==> src/rtl/fifo_rr_drain.sv <==
// Round-robin drain stage: pops one non-empty upstream fifo per cycle and
// presents the item on a registered valid/ready output link.
module fifo_rr_drain #(
  parameter int NUM_IN = 4,
  parameter int SIZE   = 2,
  parameter int CNT_W  = 16,
  localparam int SRC_W = (NUM_IN > 1) ? $clog2(NUM_IN) : 1
) (
  input  logic                   clk,
  input  logic                   reset,
  input  logic [NUM_IN-1:0]      empty,
  input  logic [NUM_IN*SIZE-1:0] item_in,
  output logic [NUM_IN-1:0]      read,
  output logic                   out_valid,
  output logic [SIZE-1:0]        out_item,
  input  logic                   out_ready,
  output logic [SRC_W-1:0]       out_src,
  output logic [CNT_W-1:0]       fwd_count
);

  typedef enum logic {EMPTY, FULL} state_t;

  localparam logic [SRC_W-1:0] LAST_INIT = SRC_W'(NUM_IN - 1);

  state_t            state, state_next;
  logic [SRC_W-1:0]  last_grant;
  logic [NUM_IN-1:0] req;
  logic              drain;
  logic              load_ok;
  logic              grant_found;
  logic [SRC_W-1:0]  grant_idx;
  logic              grant_valid;

  // base + k with base < NUM_IN and 1 <= k <= NUM_IN needs at most one wrap
  function automatic logic [SRC_W-1:0] wrap_idx(input logic [SRC_W-1:0] base, input int k);
    int s;
    s = int'(base) + k;
    if (s >= NUM_IN) s = s - NUM_IN;
    return SRC_W'(s);
  endfunction

  assign req     = ~empty;
  assign drain   = out_valid & out_ready;
  assign load_ok = !out_valid | out_ready;

  // Search starts just past the last winner so every requester is served in turn
  always_comb begin
    grant_found = 1'b0;
    grant_idx   = '0;
    for (int k = 1; k <= NUM_IN; k++) begin
      if (!grant_found && req[wrap_idx(last_grant, k)]) begin
        grant_found = 1'b1;
        grant_idx   = wrap_idx(last_grant, k);
      end
    end
  end

  assign grant_valid = load_ok & grant_found & !reset;

  always_ff @(posedge clk) begin
    if (reset) state <= EMPTY;
    else       state <= state_next;
  end

  always_comb begin
    state_next = state;
    case (state)
      EMPTY: if (grant_valid) state_next = FULL;
      FULL:  if (!grant_valid && drain) state_next = EMPTY;
      default: state_next = EMPTY;
    endcase
  end

  always_comb begin
    out_valid = (state == FULL);
    read      = '0;
    if (grant_valid) read[grant_idx] = 1'b1;
  end

  // A drain that coincides with a load is simply overwritten, giving no bubble
  always_ff @(posedge clk) begin
    if (reset) begin
      out_item   <= '0;
      out_src    <= '0;
      last_grant <= LAST_INIT;
      fwd_count  <= '0;
    end else begin
      if (grant_valid) begin
        out_item   <= item_in[grant_idx*SIZE +: SIZE];
        out_src    <= grant_idx;
        last_grant <= grant_idx;
      end
      if (drain) fwd_count <= fwd_count + CNT_W'(1);
    end
  end

endmodule

==> config.mk <==
export PLATFORM = ihp-sg13g2
export DESIGN_NAME = fifo_rr_drain
export DESIGN_NICKNAME = d
export VERILOG_FILES = /design/src/rtl/fifo_rr_drain.sv
export SDC_FILE = /design/constraint.sdc
export NUM_CORES = 1
export LEC_CHECK = 0
export BUFFER_PORTS_ARGS = -buffer_cell sg13g2_buf_1
export CAP_MARGIN = 20
export CORE_ASPECT_RATIO = 1.1
export CORE_MARGIN = 20
export CORE_UTILIZATION = 45
export DETAILED_ROUTE_END_ITERATION = 8
export PLACE_DENSITY = 0.74
export SYNTH_ARGS = -nofsm -noshare
export SYNTH_HDL_FRONTEND = slang
export SYNTH_SLANG_ARGS = --single-unit
==> constraint.sdc <==
create_clock -name clk -period 1.29 [get_ports clk]
set_input_delay 0.1935 -clock clk [delete_from_list [all_inputs] [get_ports clk]]
set_output_delay 0.1935 -clock clk [all_outputs]
set_load 0.05 [all_outputs]
# Yosys cells after proc, flatten, opt, wreduce, memory -nomap -nowiden
# Cells that the tools add are included.
[classes]
n_shift = 1
bitwise = 6
add_sub_neg = 9
reduce_logical = 11
order_cmp = 10
mux = 26
[ops]
columns = ["operator", "count"]
rows = [
  ["$add 16x1->16 const B", 1],
  ["$mux 2", 8],
  ["$lt 2x3->1 const B", 5],
  ["$mux 1", 11],
  ["$ge 3x3->1 const B", 3],
  ["$bmux 1 s2", 4],
  ["$shiftx 8x4->2", 1],
  ["$sub 2x1->2 const B", 4],
  ["$add 2x2->3 const B", 2],
  ["$logic_not 1->1", 6],
  ["$logic_and 1x1->1", 5],
  ["$add 2x3->4 const B", 1],
  ["$ge 4x3->1 const B", 1],
  ["$mux 4", 1],
  ["$not 4->4", 1],
  ["$add 2x1->3 const B", 1],
  ["$and 1x1->1", 3],
  ["$demux 1 s2", 1],
  ["$ge 2x1->1 const B", 1],
  ["$pmux 1 s2", 1],
  ["$not 1->1", 1],
  ["$or 1x1->1", 1],
]
[totals]
input_bits = 15
word_cells = 68
out_inout_bits = 25
register_bits = 23

# Depth between registers and ports, before layout
# Gate-level depths: netlist of the first run.
[logic_depth]
depth_word = 21
mapped_depth = 6

# Least setup slack after synthesis of the first run
# OpenSTA, ideal clock, no wires.
[synth_path]
path_kind = "reg-to-output"
startpoint = "register last_grant[1]"
endpoint = "output port read[2]"
path_buffers = 1
path_stages_with_launch = 7
arrival_ps = 1094
setup_slack_ps = 3
cell_sequence = "dfrbpq_1 > inv_1 > o21ai_1 > nand4_1 > buf_2 > or4_1 > nor2_1"
[synth_via]
elab_chain_cells = 20
word_cells_on_any_way = 46
cone_classes = "add/sub (8); order compare (6); mux (23); bitwise (2); reduce/logical (7)"
[synth_rtl]
columns = ["item", "line", "rtl"]
rows = [
  ["start: declaration", "26", "logic [SRC_W-1:0] last_grant;"],
  ["start signal: assignment", "91", "last_grant <= grant_idx;"],
  ["$add 2x1->3", "37", "s = int'(base) + k;"],
  ["$ge 3x3->1 or $sub 2x1->2 (tied branches)", "38", "if (s >= NUM_IN) s = s - NUM_IN;"],
  ["$mux 2", "38", ""],
  ["$bmux 1 s2", "51", "if (!grant_found && req[wrap_idx(last_grant, k)]) begin"],
  ["$mux 1 (implied by the code)", "51", ""],
  ["$mux 1", "51", ""],
  ["$logic_not 1->1", "51", ""],
  ["$logic_and 1x1->1", "51", ""],
  ["[... 4 more ...]", "n/a", ""],
  ["$logic_not 1->1", "51", ""],
  ["$logic_and 1x1->1", "51", ""],
  ["$mux 2", "51", ""],
  ["$lt 2x3->1 (implied by the code) or $ge 2x1->1 (tied branches)", "77", "if (grant_valid) read[grant_idx] = 1'b1;"],
  ["$logic_and 1x1->1 (implied by the code)", "77", ""],
  ["$mux 1 (implied by the code)", "77", ""],
  ["$demux 1 s2", "77", ""],
  ["$mux 4 *", "77", ""],
  ["end: declaration", "13", "output logic [NUM_IN-1:0] read,"],
]
# Every way passes the cells marked *; elsewhere a longest branch is shown, timed or not. The select of a mux whose other input is x is not followed.

# Worst setup path after layout of the first run
# Same ends and word-level chain as after synthesis.

==> out/results.ini, run 1 <==
[cells_and_area]
design_area_um2=2890
nets=220
multi_input_area_um2=1040
postLayoutCoreUtil=0.641
fill_cells=221
antennaDiodeCount=0
drive_gt1_frac=0.123
area.growth.synth_to_final_pct=32.1
seqCellArea_um2=1130

[clocking]
cts_tree=done
clock_latency_ps=200
cts.root.buffer_cell=buf_2
htreeDepth=2
cts_sinks=23
cts_made_buffers=5
path_clk_slew_ps=60
cts_max_path_buffers=2

[run_status]
violations=setup timing
outcome=finished with violations

[detailed_routing]
num_vias=1056
ant_nets=0
drc=0
vias_per_cell=5.18
drt_iter0_markers=37
wl_um=4230
firstDrtPassIters=4
wire_per_inst_um=20.7

[yosys]
yosysWarnings=1
synthFlopType=dfrbpq_1
synth.avg_cell_area_um2=17.6
netlist_instances=124
synth_cell_types=27
ys_seq_elements=23
netlist_area_um2=2190
ys_seq_area_frac=0.515

[critical_path]
r2r-end=out_item[0]
critPathKind=reg -> out
worstPathMaxFanout=4
start_kind=register
cp.required_ps=1100
reg2reg_from=last_grant[1]
ff2ff_setup_slack_ps=40
arrival_ps=1130
reg2reg_depth=8
crit_start=last_grant[1]
endpoint=read[2]
crit_path_end_kind=output pin

[sta]
layout_setup_ws_ps=-31.6
slew_headroom=0.907
drv_fanout=0
rsz0062_at_grt=true
worst_pin_slew_ps=233
skew_ps=12.7
finalCritPeriodShare=1.02
holdWs_ps=300
setup_tns_ps=-66.6
report.final.slew_viol_count=0
finalSetupViolations=4
finalHoldViolations=0
max_freq_ghz=0.757
period_needed_ps=1320

[power]
power.total_mw=1.48
irDropWorstVdd_mv=4.61
leakagePower_nw=118
p_switching_mw=0.296
swShare=0.201
intPower_mw=1.18
combPwrFrac=0.168
powerDensity_nw_per_um2=511
seq_power_share=0.683
pwr-share-clk=0.149

[global_routing]
grt_overflow_total=0
antenna_found_initial=0
grt_usage=0.0521
use_metal4=0
grt_max_degree=9
grt_pass1_vias=1055
grt_util_metal2=0.141
top_usage_layer=Metal2
use_metal3=0.0759
grt_pass1_wl_um=6680

[die]
core_area_um2=4510
fp.dieArea_um2=12000
rows=18
die_h_um=113
die_x_um=106
tapCellCount=0
start_util=0.485
ioPinCount=40

[placed_design]
place_area_um2=2710
dp_hpwl_um=3500
routabilityCongestion=0.575
numPortBuffers=39

[flow_run]
cap_violations=0

[worst_hold_path]
hp-class=in -> reg

[sequential cells by signal, indices dropped and copies added (netlist names)]
name and flops:
fwd_count 16, out_valid 1, out_item 2, out_src 2
last_grant 2
[what timing repair did]
item / 4_1_cts / 5_1_grt
hold buffers: 0 / 0
pin swaps: 4 / 7
endpoints found under the setup margin: 4 / 7
setup buffers: 3 / 7
resized for setup: 5 / 7
endpoints found under the hold margin: 0 / 0
[worst min-delay path by stage]
stage	start	to	cells after the start
floorplan	last_grant[1]	last_grant[1]	2
global placement	out_src[1]	out_src[1]	2
detailed placement	out_src[1]	out_src[1]	2
CTS	reset	last_grant[1]	3
global route	reset	last_grant[1]	3
finish	reset	last_grant[1]	3
[area by class of cell]
class	instances	share of cell area
clock buffer	5	0.0157
clock inverter	1	0.00188
inverter	2	0.00440
multi-input combinational	93	0.359
sequential	23	0.391
tie	23	0.0578
timing repair buffer	57	0.170
[kinds of logic (layout without fill, tap and decap cells)]
group / after synthesis / after routing / synth area share
buf+inv: 7 / 65 / 0.0224
xor+xnor: 15 / 15 / 0.0996
simple gates: 66 / 66 / 0.266
flops: 23 / 23 / 0.515
mux: 5 / 5 / 0.0598
other cells: 1 / 23 / 0.00332
compound gates: 7 / 7 / 0.0340
[worst max-delay path: stages, from the launching register on]
cell and delay (ps):
dfrbpq_2 220, buf_1 90, nand3b_1 50, nand4_1 140
or4_1 240, nor2_2 90, buf_8 100
[synth_stat cells (all sizes together), types with 2 or more instances]
| master | count | area share |
|---|---|---|
| a21oi | 2 | 0.0083 |
| nand2b | 3 | 0.012 |
| mux2 | 3 | 0.025 |
| nor3 | 5 | 0.027 |
| nand4 | 8 | 0.040 |
| o21ai | 2 | 0.0083 |
| nor2b | 5 | 0.021 |
| inv | 2 | 0.0050 |
| xor2 | 11 | 0.073 |
| dfrbpq | 23 | 0.52 |
| buf | 5 | 0.017 |
| nand3 | 5 | 0.021 |
| nor2 | 27 | 0.090 |
| xnor2 | 4 | 0.027 |
| nand2 | 8 | 0.027 |
| mux4 | 2 | 0.035 |
[power groups by stage]
| stage | Combinational (mW) | Sequential, mW | Clock (mW) |
|---|---|---|---|
| floorplan | 0.119 | 1.06 | 0 |
| global placement | 0.218 | 1.02 | 0 |
| detailed placement | 0.223 | 1.02 | 0 |
| CTS | 0.232 | 1.01 | 0.229 |
| global route | 0.264 | 1.01 | 0.258 |
| finish | 0.248 | 1.01 | 0.220 |
[layer usage]
layer | vias to the layer above | wire [um] | part of all wire
Metal1 | 581 | - | -
Metal2 | 456 | 2380 | 0.56
Metal3 | 19 | 1780 | 0.42
Metal4 | 0 | 72 | 0.017
Metal5 | - | 0 | 0
[through the flow]
stage,instances,setup slack (ps)
2_1_floorplan,146,2.86
3_3_place_gp,188,106
3_5_place_dp,188,66.2
4_1_cts,197,-57.7
5_1_grt,204,-165
6_report,204,-31.6
[cell usage in the layout, fill, tap and decap left out]
cell type | netlist | routed
xnor2_1 | 4 | 4
buf_1 | 4 | 49
nor2b_1 | 5 | 5
dfrbpq_2 | 0 | 2
buf_4 | 0 | 1
a21oi_1 | 2 | 2
buf_8 | 0 | 4
or4_1 | 1 | 1
nand4_1 | 8 | 8
tiehi | 1 | 23
nor4_2 | 0 | 1
inv_2 | 0 | 1
inv_1 | 2 | 2
dfrbpq_1 | 23 | 21
nand3b_1 | 1 | 1
nand3_1 | 5 | 5
mux2_1 | 3 | 3
a21o_1 | 1 | 1
nor3_1 | 3 | 3
nor3_2 | 2 | 2
and2_1 | 1 | 1
a22oi_1 | 1 | 1
and4_1 | 1 | 1
nor2_2 | 0 | 5
buf_2 | 1 | 8
o21ai_1 | 2 | 2
xor2_1 | 11 | 11
a221oi_1 | 1 | 1
mux4_1 | 2 | 2
nand2b_1 | 3 | 3
nor2_1 | 27 | 22
nand2_2 | 0 | 1
nand2_1 | 8 | 7
Power figures use the tool's default switching activity.
==> inputs of run 2 (changes only) <==
--- a/config.mk
+++ b/config.mk
@@ -7,5 +7,5 @@
 export LEC_CHECK = 0
 export BUFFER_PORTS_ARGS = -buffer_cell sg13g2_buf_1
-export CAP_MARGIN = 20
+export CAP_MARGIN = 40
 export CORE_ASPECT_RATIO = 1.1
 export CORE_MARGIN = 20
==> constraint.sdc (replaced) <==
create_clock -name clk -period 1.29 [get_ports clk]
set_input_delay 0.0645 -clock clk [delete_from_list [all_inputs] [get_ports clk]]
set_output_delay 0.0645 -clock clk [all_outputs]
set_load 0.05 [all_outputs]
==> out/results.ini, run 2 (synthesis gave the netlist of run 1 again) <==
[power]
leakagePower_nw=115
irDropWorstVdd_mv=2.58
seq_power_share=0.684
intPower_mw=1.18
powerDensity_nw_per_um2=515
p_switching_mw=0.295
combPwrFrac=0.166
pwr-share-clk=0.150
swShare=0.200

[cells_and_area]
largest_reg_flops=16
layout_commonest_cell=buf_1
drive_gt1_frac=0.119
antennaDiodeCount=0
fill_cells=237
multi_input_area_um2=1030
seqCellArea_um2=1130
nets=217
design_area_um2=2860
final_cell_mix=45 x buf_1, 23 x nor2_1, 23 x tiehi
area.growth.synth_to_final_pct=30.7
largest_register=fwd_count

[die]
start_util=0.485
core_area_um2=4510
ioPinCount=40
die_x_um=106
rows=18
tapCellCount=0
die_h_um=113
fp.dieArea_um2=12000

[critical_path]
cp_top_family=simple AND/OR/NAND/NOR gates
max_stage_delay_ps=240
worst-path-stages=6
start_kind=register
critPathKind=reg -> out
crit_path_end_kind=output pin
crit_slowest_cell=or4_1
crit_start=last_grant[1]
path_cells=inv_2 > o21ai_1 > nand4_1 > or4_1 > nor2_2 > buf_8
worstPathMaxFanout=5
cp.required_ps=1230
reg2reg_depth=6
reg2reg_from=fwd_count[0]
worst-path-buf-inv=2
arrival_ps=1180

[detailed_routing]
metal4WireLength_um=110
drt_iter0_markers=36
num_vias=1037
wl_metal3_um=1710
metal2Wirelength_um=2590
wl_um=4410
vias_per_cell=5.16
ant_nets=0
drc=0
firstDrtPassIters=4
wire_per_inst_um=21.9

[run_status]
outcome=complete, no violations

[sta]
rsz0062_at_grt=true
setup_tns_ps=0
worst_pin_slew_ps=228
report.final.slew_viol_count=0
slew_headroom=0.909
period_needed_ps=1240
finalHoldViolations=0
finalSetupViolations=0
skew_ps=7.73
drv_fanout=0
layout_setup_ws_ps=47.6
max_freq_ghz=0.805
finalCritPeriodShare=0.963

[clocking]
cts_tree=done
clock_latency_ps=200
path_clk_slew_ps=70
htreeDepth=2
cts.root.buffer_cell=buf_2
holdBufCountCts=0
cts_made_buffers=5
cts_sinks=23
cts_max_path_buffers=2

[flow_run]
cap_violations=0

[worst_hold_path]
hp-class=in -> reg
whs_path_depth=2
min_from=reset

[placed_design]
detailedPlace.worstSlack_ps=75.6
routabilityCongestion=0.577
place_area_um2=2670
dp_hpwl_um=3450
numPortBuffers=39

[global_routing]
grt_max_degree=9
grt_pass1_vias=1051
grt_overflow_total=0
antenna_found_initial=0
grt_pass1_wl_um=6930
grt_usage=0.0540

## run 2: changes by cell type in the layout (fill, tap and decap cells not counted)
| cell | change |
|---|---|
| buf_4 | +2 |
| dfrbpq_1 | +1 |
| inv_1 | -1 |
| buf_8 | -1 |
| nand2_2 | -1 |
| dfrbpq_2 | -1 |
| nor2_2 | -1 |
| nor2_1 | +1 |
| buf_1 | -4 |
| nand2_1 | +1 |
| inv_2 | +1 |
## run 2: metal layers
metal | part of all wire | track usage | vias to the layer above
Metal5 | 0 | 0 | -
Metal4 | 0.025 | 0.00164 | 0
Metal3 | 0.39 | 0.0719 | 26
Metal2 | 0.59 | 0.153 | 437
Metal1 | - | - | 574
## run 2: stage by stage
stage	hold WS, ps	std cells	util	power (mW)
global route	64.8	201	0.634	1.53
floorplan	204	146	-	1.18
global placement	288	187	0.593	1.23
finish	83.5	201	0.634	1.47
CTS	78.1	197	0.612	1.46
detailed placement	298	187	0.593	1.24
## run 2: power groups by stage
stage / clock network (mW) / logic [mW] / registers, mW
global route: 0.257 / 0.263 / 1.01
floorplan: 0 / 0.119 / 1.06
detailed placement: 0 / 0.212 / 1.02
CTS: 0.230 / 0.221 / 1.01
finish: 0.221 / 0.244 / 1.01
global placement: 0 / 0.208 / 1.02
## run 2: layout make-up
class / count / share of cell area
Clock inverter: 1 / 0.00190
Sequential cell: 23 / 0.395
Timing Repair Buffer: 54 / 0.164
Inverter: 2 / 0.00508
Clock buffer: 5 / 0.0159
Multi-Input combinational cell: 93 / 0.360
Tie cell: 23 / 0.0584
## run 2: final timing paths
| check | endpoint | slack (ps) |
|---|---|---|
| setup / recovery | read[2] | 50 |
| hold / removal | out_src[1] | 80 |
| setup reg to reg | fwd_count[13] | 100 |
| hold reg to reg | out_src[1] | 320 |
## run 2: timing repair
item	CTS	global route
resized for setup	2	13
setup buffers	4	5
setup endpoints to repair	4	9
endpoints found under the hold margin	0	0
pin swaps	3	9
## run 2: worst reg2reg max path, delay by kind of cell, from the launching register on
family	cells	stage delay [ps]
flops	1	240
buf+inv	1	120
compound gates	1	100
simple gates	4	620
==> inputs of run 3 (changes only) <==
- ABC_AREA: not set -> 1
- PLACE_DENSITY: 0.74 -> 0.73
==> out/results.ini, run 3 <==
[run_status]
outcome=finished with violations
violations=setup timing

[global_routing]
grt_util_metal2=0.132
grt_max_degree=9
grt_pass1_vias=1300
grt_usage=0.0502
use_metal3=0.0763
top_usage_layer=Metal2
antenna_found_initial=0
grt_pass1_wl_um=7140
use_metal4=0
grt_overflow_total=0

[cells_and_area]
area.growth.synth_to_final_pct=44.3
largest_reg_flops=16
nets=294
largest_register=fwd_count
drive_gt1_frac=0.182
stdcell_count=280
final_cell_mix=77 x buf_1, 24 x nand2_1, 23 x tiehi
antennaDiodeCount=0
layout_commonest_cell=buf_1

[critical_path]
start_kind=register
crit_path_end_kind=output pin
worstPathMaxFanout=8
arrival_ps=1440
cp.required_ps=1230
critPathKind=reg -> out

[die]
rows=19
start_util=0.473
core_area_um2=4900
tapCellCount=0
fp.dieArea_um2=12500
die_x_um=108
die_h_um=115
ioPinCount=40

[placed_design]
dp_hpwl_um=3550
numPortBuffers=39
routabilityCongestion=0.529
dp.cells=255

[clocking]
cts_max_path_buffers=2
htreeDepth=2
cts.root.buffer_cell=buf_4
cts_tree=done
holdBufCountCts=0
path_clk_slew_ps=50
cts_sinks=23
cts_made_buffers=5
clock_latency_ps=190

[power]
pwr-share-clk=0.117
swShare=0.336
leakagePower_nw=112
seq_power_share=0.407
powerDensity_nw_per_um2=811
power.total_mw=2.71
intPower_mw=1.80
combPwrFrac=0.477
irDropWorstVdd_mv=14.7
p_switching_mw=0.909

[yosys]
ys_seq_area_frac=0.487
synth_cell_types=21
synthTopCellsByCount=28 x nand2_1, 26 x nor2_1, 23 x dfrbpq_1, 19 x inv_1, 14 x nor3_1
synth.avg_cell_area_um2=13.9
yosysWarnings=1
netlist_area_um2=2310
netlist_instances=166
ys_seq_elements=23
synth_largest_area_cell=dfrbpq_1
synthFlopType=dfrbpq_1
synth_most_common_cell=nand2_1
netlist.area_leader.share=0.487
synthTopCellsByArea=dfrbpq_1 49%, nand2_1 8.8%, nor2_1 8.2%

[detailed_routing]
ant_nets=0
wire_per_inst_um=17.0
drt_iter0_markers=66
wl_um=4760
drc=0
vias_per_cell=4.74
num_vias=1328
firstDrtPassIters=4

[sta]
drv_fanout=0
slew_headroom=0.910
finalHoldViolations=0
layout_setup_ws_ps=-211
finalCritPeriodShare=1.16
report.final.slew_viol_count=0
finalSetupViolations=10
skew_ps=6.67
holdWs_ps=87.9
worst_pin_slew_ps=227
period_needed_ps=1500
setup_tns_ps=-1380
rsz0062_at_grt=true
max_freq_ghz=0.666

[worst_hold_path]
hp-class=in -> reg

[flow_run]
cap_violations=0

-- run 3: cell types whose count changed after synthesis, moves of 4 or more --
cell and delta:
nand2_1 +20, inv_1 +17, nor3_1 +11, xor2_1 -10, o21ai_1 +9, a21oi_1 +5, nand3_1 +5, nand2_2 +4
nand4_1 -4, xnor2_1 -4
-- run 3: per-layer routing --
metal / wire length (um) / part of all wire
Metal2: 2860 / 0.60
Metal3: 1810 / 0.38
Metal4: 84 / 0.018
Metal5: 0 / 0
-- run 3: cells by family (layout without fill, tap and decap cells) --
group / Yosys count / in the layout / share of synthesized area
other cells: 1 / 23 / 0.00314
buf+inv: 22 / 114 / 0.0573
compound gates: 18 / 18 / 0.0706
xor+xnor: 1 / 1 / 0.00627
simple gates: 101 / 101 / 0.376
flops: 23 / 23 / 0.487
-- run 3: worst max-delay path: stages, from the launching register on --
cell	delay, ps
dfrbpq_2	230
buf_8	90
o21ai_1	150
nand2_1	80
o21ai_1	50
buf_2	110
a21oi_1	60
nand2_1	60
buf_1	80
nand3_1	120
nor2_2	110
buf_8	110
-- run 3: worst paths after layout --
kind,slack (ps),start,cells after the start,end
worst max-delay path,-210,last_grant[0],11,read[1]
worst min-delay path,90,reset,2,out_src[1]
worst max register to register,-180,last_grant[0],14,last_grant[0]
worst min register to register,310,out_src[1],2,out_src[1]
-- run 3: layout make-up --
class                           instances  area [um^2]
Clock buffer                            7         87.1
Inverter                               19          107
Tie cell                               23          167
Timing Repair Buffer                   87          726
Clock inverter                          1         5.44
Multi-Input combinational cell        120         1110
Fill cell                             265         1560
Sequential cell                        23         1130
-- run 3: stage by stage --
stage	utilization	cell area [um^2]	worst slack [ps]
6_report	0.682	3340	-211
5_1_grt	0.682	3340	-325
4_1_cts	0.664	3250	-140
3_5_place_dp	0.620	3030	-53.0
3_3_place_gp	0.620	3030	-16.0
2_1_floorplan	-	2490	-145
-- run 3: repair_timing --
action | in CTS | in global routing
setup buffers | 50 | 6
pin swaps | 9 | 12
gates resized for setup | 11 | 15
endpoints found under the setup margin | 9 | 14
-- run 3: power groups by stage --
| stage | registers (mW) | logic [mW] | clock network [mW] |
|---|---|---|---|
| 4_1_cts | 1.10 | 1.20 | 0.326 |
| 3_3_place_gp | 1.11 | 1.02 | 0 |
| 6_report | 1.10 | 1.29 | 0.316 |
| 5_1_grt | 1.10 | 1.42 | 0.350 |
| 2_1_floorplan | 1.17 | 0.578 | 0 |
| 3_5_place_dp | 1.11 | 1.03 | 0 |
